**src/rtl/shake_squeeze.sv**
```systemverilog
// SHAKE256 squeeze stage: takes rate blocks from the permutation, emits them
// LSB-first as W-bit words, and asks for another permutation when a block runs out.
module shake_squeeze #(
  parameter int X     = 1088,
  parameter int W     = 64,
  parameter int LEN_W = 16
) (
  input  logic             clk,
  input  logic             rst,
  input  logic             start,
  input  logic [LEN_W-1:0] out_len,
  output logic             busy,
  input  logic [X-1:0]     blk_data,
  input  logic             blk_valid,
  output logic             blk_ready,
  output logic             perm_req,
  output logic [W-1:0]     dout,
  output logic             dout_valid,
  input  logic             dout_ready,
  output logic             dout_last,
  output logic             done
);

  localparam int WPB   = X / W;
  localparam int IDX_W = (WPB > 1) ? $clog2(WPB) : 1;

  if (X % W != 0) begin : g_bad_rate
    $error("shake_squeeze: X (%0d) must be a multiple of W (%0d)", X, W);
  end

  typedef enum logic [2:0] {
    IDLE,
    WAIT_BLK,
    EMIT,
    REQ,
    DONE
  } state_t;

  state_t             state, state_nx;
  logic [X-1:0]       blk_buf;
  logic [IDX_W-1:0]   idx;
  logic [LEN_W-1:0]   rem;
  logic [W-1:0]       words [WPB];

  logic               out_hs;
  logic               last_word;
  logic               block_end;

  always_comb begin
    for (int k = 0; k < WPB; k++) begin
      words[k] = blk_buf[k*W +: W];
    end
  end

  assign out_hs    = (state == EMIT) && dout_ready;
  assign last_word = (rem == LEN_W'(1));
  assign block_end = (idx == IDX_W'(WPB - 1));

  // NOTE: every output and next-state value gets a default before the case so
  // no path leaves a signal unassigned, which would infer a latch.
  always_comb begin
    state_nx   = state;
    busy       = (state != IDLE);
    blk_ready  = 1'b0;
    perm_req   = 1'b0;
    dout_valid = 1'b0;
    dout_last  = 1'b0;
    done       = 1'b0;
    unique case (state)
      IDLE: begin
        if (start) begin
          // The first block is the post-absorb permutation output, so no request here.
          state_nx = (out_len != '0) ? WAIT_BLK : DONE;
        end
      end
      WAIT_BLK: begin
        blk_ready = 1'b1;
        if (blk_valid) state_nx = EMIT;
      end
      EMIT: begin
        dout_valid = 1'b1;
        dout_last  = last_word;
        if (out_hs) begin
          // Job end wins over block end: an exact-boundary job requests nothing.
          if (last_word)      state_nx = DONE;
          else if (block_end) state_nx = REQ;
        end
      end
      REQ: begin
        perm_req = 1'b1;
        state_nx = WAIT_BLK;
      end
      DONE: begin
        done     = 1'b1;
        state_nx = IDLE;
      end
      default: state_nx = IDLE;
    endcase
  end

  assign dout = dout_valid ? words[idx] : '0;

  // NOTE: sequential state uses non-blocking assignments so every register
  // samples the pre-edge values regardless of statement order.
  always_ff @(posedge clk) begin
    if (rst) begin
      state   <= IDLE;
      blk_buf <= '0;
      idx     <= '0;
      rem     <= '0;
    end else begin
      state <= state_nx;
      unique case (state)
        IDLE: begin
          if (start && out_len != '0) rem <= out_len;
        end
        WAIT_BLK: begin
          if (blk_valid) begin
            blk_buf <= blk_data;
            idx     <= '0;
          end
        end
        EMIT: begin
          if (out_hs) begin
            rem <= rem - LEN_W'(1);
            idx <= block_end ? '0 : idx + IDX_W'(1);
          end
        end
        default: ;
      endcase
    end
  end

endmodule

```
**config.mk**
```make
export PLATFORM = asap7
export DESIGN_NAME = shake_squeeze
export DESIGN_NICKNAME = d
export VERILOG_FILES = /design/src/rtl/shake_squeeze.sv
export SDC_FILE = /design/constraint.sdc
export NUM_CORES = 2
export LEC_CHECK = 0
export ABC_AREA = 1
export BUFFER_PORTS_ARGS = -buffer_cell BUFx4_ASAP7_75t_R
export CORE_UTILIZATION = 30
export CORNER = WC
export CTS_CLUSTER_SIZE = 30
export DETAILED_ROUTE_END_ITERATION = 10
export PLACE_DENSITY_LB_ADDON = 0.25
export SETUP_SLACK_MARGIN = 20.0
export SYNTH_ARGS = -nofsm -noshare
export SYNTH_HDL_FRONTEND = slang
export SYNTH_SLANG_ARGS = --single-unit
```
**constraint.sdc**
```tcl
# times in ps, capacitances in fF
create_clock -name clk -period 410 [get_ports clk]
set_input_delay 41 -clock clk [delete_from_list [all_inputs] [get_ports clk]]
set_output_delay 41 -clock clk [all_outputs]
set_load 0.5 [all_outputs]
```
Word level (Yosys, flattened, before mapping)

Cells that the tools add are included.

Bits of input ports: 1,109
Logic and storage cells: 53
Register bits after elaboration: 1,112
Output and inout port bits: 70

Eq/ne operators: 11
$lt $le $gt $ge: 1
Bitwise operators: 1
$add $sub $neg: 2
Muxes and demuxes: 23
Reductions and logical operators: 11

Operators by type and width:

| operator                                                  | number |
|---|---|
| binary-select mux 64 bit (select 5 bit)                   | 1 |
| 2-to-1 mux 64 bit                                         | 3 |
| 2-to-1 mux 16 bit                                         | 2 |
| one-hot mux 16 bit (2 select lines)                       | 1 |
| 2-to-1 mux 3 bit                                          | 6 |
| equality test 16 x 1 -> 1 bit (second input constant)     | 1 |
| nonzero test 16 bit                                       | 1 |
| subtractor 16 x 1 -> 16 bit (second input constant)       | 1 |
| 2-to-1 mux 5 bit                                          | 3 |
| one-hot mux 3 bit (4 select lines)                        | 1 |
| one-hot mux 5 bit (2 select lines)                        | 1 |
| inequality test 2 bit (second input constant)             | 4 |
| equality test 3 x 2 -> 1 bit (second input constant)      | 2 |
| greater-or-equal comparator 6 bit (second input constant) | 1 |
| inverter 5 -> 6 bit                                       | 1 |
| AND reduction 3 bit                                       | 2 |
| adder 5 x 1 -> 5 bit (second input constant)              | 1 |
| equality test 5 bit (second input constant)               | 1 |
| 2-to-1 mux 1 bit                                          | 5 |
| AND reduction 4 bit                                       | 1 |
| nonzero test 2 bit                                        | 2 |
| equality test 3 x 1 -> 1 bit (second input constant)      | 1 |
| equality test 3 bit (second input constant)               | 1 |
| logical NOT 3 bit                                         | 1 |
| other kinds (4)                                           | 5 |

Depth between registers and ports, before layout

Word-level depth: 5
Gate-level depth with buffers: 11
Mapped depth without buffers: 8

Least setup slack after synthesis

No wires, ideal clock.

Path type: reg2out
Start: reg state[2]
End: out dout[17]
Path slack: -51.0 ps
Cell stages (with the launch flop): 8
Arrival time: 420.0 ps
Cell sequence: DFFHQNx1 -> NAND2x1 -> NOR2x1 -> INVx2 -> BUFx3 -> BUFx6f -> BUFx2 -> AOI21x1

Longest elaborated chain between the ends: 3

Ends and longest elaborated chain:

| item                         | RTL line | text |
|---|---|---|
| from (decl)                  | 39       | `state_t state, state_nx;` |
| from (signal assigned)       | 112      | `state <= state_nx;` |
| equality test 3 x 2 -> 1 bit | 69       | `unique case (state)` |
| 2-to-1 mux 1 bit             | 69       |  |
| 2-to-1 mux 64 bit            | 101      | `assign dout = dout_valid ? words[idx] : '0;` |
| to (decl)                    | 17       | `output logic [W-1:0] dout,` |

No other way between the ends.

Worst setup path in the final report

Start: reg idx[0]
End: out dout[15]

Longest elaborated chain between the ends: 5

Ends and longest elaborated chain:

| item                                                 | RTL line | text |
|---|---|---|
| from (decl)                                          | 41       | `logic [IDX_W-1:0] idx;` |
| from (signal assigned)                               | 126      | `idx <= block_end ? '0 : idx + IDX_W'(1);` |
| inverter 5 -> 6 bit (not written as such)            | 101      |  |
| binary-select mux 64 bit (select 5 bit)              | 101      |  |
| 2-to-1 mux 64 bit (not written as such) (2 in a row) | 101      |  |
| 2-to-1 mux 64 bit                                    | 101      |  |

No other way between the ends. The select of a mux whose other input is x is not followed.

==> reports/metrics.csv <==
stage;metric;value;unit
detailed_routing;via_count;71300;
power;total_leakage_power;15900;nW
cts;clk_latency;140;ps
grt;grt_max_degree;81;
critical_path;slowest_delay;87;ps
die;fp.dieH;55.1;um
yosys;synth_area_per_cell;0.134;sq um
sta;hold_viol_final;0;
detailed_routing;highest_layer;M7;
cells_and_area;nFillCells;13400;
cells_and_area;antenna-diode-count;0;
cts;cts_buffer_depth;3;
placement;dp_hpwl;28400;um
run_status;outcome;complete, but fails checks;
detailed_routing;wl_per_cell;3.77;um
sta;rsz0062_at_grt;yes;
cells_and_area;final_cell_mix;BUFx2 (2,398), NAND2x1 (1,161), BUFx4 (1,130);
critical_path;r2r_cells;10;
detailed_routing;m3WireLength;17200;um
cts;h-tree-depth;3;
yosys;synthCells;6304;
detailed_routing;drtIter0Drc;1686;
cts;cts_tree;built;
detailed_routing;drc;0;
detailed_routing;post_drt_via_cell_ratio;7.57;
die;die_x;55.1;um
run_status;violations;negative setup slack;
power;ir_drop;4.66;mV
die;core;2810;sq um
critical_path;r2r-end;blk_buf[1021];
placement;port_buffers;1178;
sta;tightestPinTransition;227;ps
detailed_routing;first_pass_iters;4;
critical_path;endpoint_kind;output pin;
die;ioPinCount;1179;
sta;finalSetupViolations;1173;
yosys;synth_cell_types;31;
cells_and_area;mostFrequentLayoutCell;BUFx2;
yosys;synth_seq_area_share;38.4;%
power;power_density;9210;nW/um^2
grt;overflow;0;
yosys;synth_area;845;sq um
yosys;syn_nets;7413;
grt;grt_pass1_wl;45900;um
job;cap_viol_max_count;0;
min_path;whs_path_depth;6;
cells_and_area;post_route_cells_drive_above_1_share;61.1;%
critical_path;critical_path_class;reg2out;
sta;worst_hold_slack;12.2;ps
sta;fin_crit;723;ps
cells_and_area;final_nets;9889;
critical_path;cpMostUsedCell;BUFx12f;
min_path;hold_path_end;rem[9];
placement;placed_cell_area;902;sq um
placement;gp_congestion;0.624;
yosys;yosysWarningCount;1;
cts;cts-root-buf;BUFx16f;
grt;grt.total_usage;13.3;%
critical_path;reg2reg_slack;-79;ps
cells_and_area;syn2layout_area_growth;33.7;%
sta;slew_headroom;29.1;%
sta;fmax;1380;MHz
detailed_routing;dr_wl_m4;3660;um
die;num_rows;196;
sta;post-route-period-util;176;%
cts;cts.clk_slew.worst_paths;21;ps
min_path;hp-class;in2reg;
critical_path;crit_chain;BUFx3 -> INVx4 -> NAND2x2 -> BUFx12f -> BUFx12f -> BUFx12f -> OAI22x1 -> OAI21x1 -> AOI21x1 -> OAI21x1 -> AOI21x1 -> BUFx4f;
min_path;holdCritStartpoint;out_len[9];
sta;slew_violations;0;
detailed_routing;wirelength;35500;um
critical_path;cp_slowest_cell;DFFHQNx1;
grt;grt_pass1_vias;59600;
detailed_routing;wl_m2;12900;um
critical_path;worstPathRequired;369;ps
cts;numClockSinks;1112;
critical_path;cp.arrival;682;ps
die;die-area;3030;sq um
detailed_routing;postRouteAntennaNets;0;
sta;finalWorstSetupSlack;-313;ps
critical_path;critPathLaunchType;register;
die;initial_utilization;30.1;%
sta;clock_skew;18.3;ps
critical_path;path_max_fanout;8;
yosys;ys_ff_latch;1112;
cts;cts_buffers;72;
critical_path;r2r-start;state[0];
cells_and_area;post-route-cell-area;1130;sq um
## synthesized netlist by cell type
| cell | instances | area [sq um] |
|---|---|---|
| AND3x1 | 10 | 0.875 |
| NOR3x1 | 5 | 0.802 |
| NAND2x2 | 1 | 0.146 |
| AND4x1 | 3 | 0.306 |
| OR3x1 | 5 | 0.437 |
| BUFx4 | 5 | 0.510 |
| NAND2x1 | 1193 | 104 |
| DFFHQNx1 | 1112 | 324 |
| AND2x2 | 11 | 0.962 |
| BUFx4f | 4 | 0.467 |
| XNOR2x2 | 1 | 0.160 |
| NOR2x1 | 36 | 3.15 |
| OAI22x1 | 448 | 65.3 |
| AOI22x1 | 3 | 0.437 |
| BUFx3 | 592 | 51.8 |
| NAND3x1 | 7 | 1.12 |
| OA211x2 | 1024 | 119 |
| OR2x2 | 68 | 5.95 |
| BUFx5 | 11 | 1.28 |
| BUFx6f | 9 | 1.31 |
| BUFx2 | 904 | 65.9 |
| AOI211x1 | 2 | 0.350 |
| INVx1 | 100 | 4.37 |
| AO221x1 | 1 | 0.146 |
| BUFx12f | 44 | 11.5 |
| XOR2x2 | 4 | 0.642 |
| OAI21x1 | 404 | 47.1 |
| AOI21x1 | 153 | 17.8 |
| OA21x2 | 132 | 13.5 |
| AO21x1 | 10 | 0.875 |
| INVx2 | 2 | 0.117 |
## power by group
| part | switching, W | internal, W |
|---|---|---|
| logic | 0.00180 | 0.00197 |
| clock network | 0.00101 | 0.00161 |
| registers | 0.000492 | 0.00352 |
| total | 0.00330 | 0.00710 |
## routing by layer
| layer | vias up | track usage [%] |
|---|---|---|
| M7 | - | 0 |
| M6 | 2 | 0 |
| M5 | 10 | 3.69 |
| M4 | 864 | 5.17 |
| M3 | 4869 | 27.3 |
| M2 | 39700 | 28.6 |
| M1 | 25900 | - |
## metrics by stage
step	setup TNS [ps]	worst slack [ps]	total power, W	instances	util, %
6_report	-70410	-313	0.0104	9427	40.3
3_3_place_gp	-28177	-195	0.00725	6976	32.1
4_1_cts	-51856	-328	0.0102	8600	37.9
3_5_place_dp	-27076	-191	0.00725	6976	32.1
2_1_floorplan	-25280	-30.6	0.00704	6304	-
5_1_grt	-84245	-337	0.0107	9427	40.3
## final cells by class
cell class	count	area, sq um	area share (%)
Sequential cell	1112	324	28.7
Multi-Input combinational cell	3521	386	34.2
Clock inverter	29	3.32	0.294
Timing Repair Buffer	3971	358	31.7
Tap cell	590	17.2	1.52
Clock buffer	102	36.8	3.25
Inverter	102	4.93	0.436
## worst max-delay path, delay by kind of cell (launching register included)
| kind | cells | cell delay [ps] |
|---|---|---|
| DFF | 1 | 87 |
| and+or+nand+nor | 1 | 47 |
| AOI/OAI and AO/OA | 5 | 200 |
| buffers and inverters | 6 | 192 |
## cell families (layout without fill, tap and decap cells)
family	Yosys count	in the layout	synth area share (%)
AOI/OAI and AO/OA	2177	2177	31.3
DFF	1112	1112	38.4
xor gates and xnor gates	5	5	0.0948
buffers and inverters	1671	4204	16.2
and+or+nand+nor	1339	1339	14.0
## sequential cells by signal, summed over array words and instances, names as in the netlist
signal / cells
state: 3
rem: 16
blk_buf: 1088
idx: 5
## how the worst max path moves through the flow
stage / from / endpoint / slack, ps / cells past startpoint
final: idx[0] / dout[15] / -313 / 12
after global routing: idx[0] / dout[15] / -337 / 12
after CTS: idx[0] / dout[24] / -328 / 11
after detailed placement: idx[0] / dout[8] / -191 / 10
after global placement: idx[0] / dout[8] / -195 / 10
after floorplan: state[0] / blk_buf[591] / -31 / 11
## timing repair
| action | 4_1_cts | 5_1_grt |
|---|---|---|
| gates resized for setup | 265 | 174 |
| hold buffers | 1434 | 761 |
| cloned | 5 | 7 |
| hold endpoints to repair | 1107 | 389 |
| pin swaps | 171 | 226 |
| endpoints found under the setup margin | 1168 | 1175 |
| setup buffers | 56 | 63 |
Power figures use the tool's default switching activity.
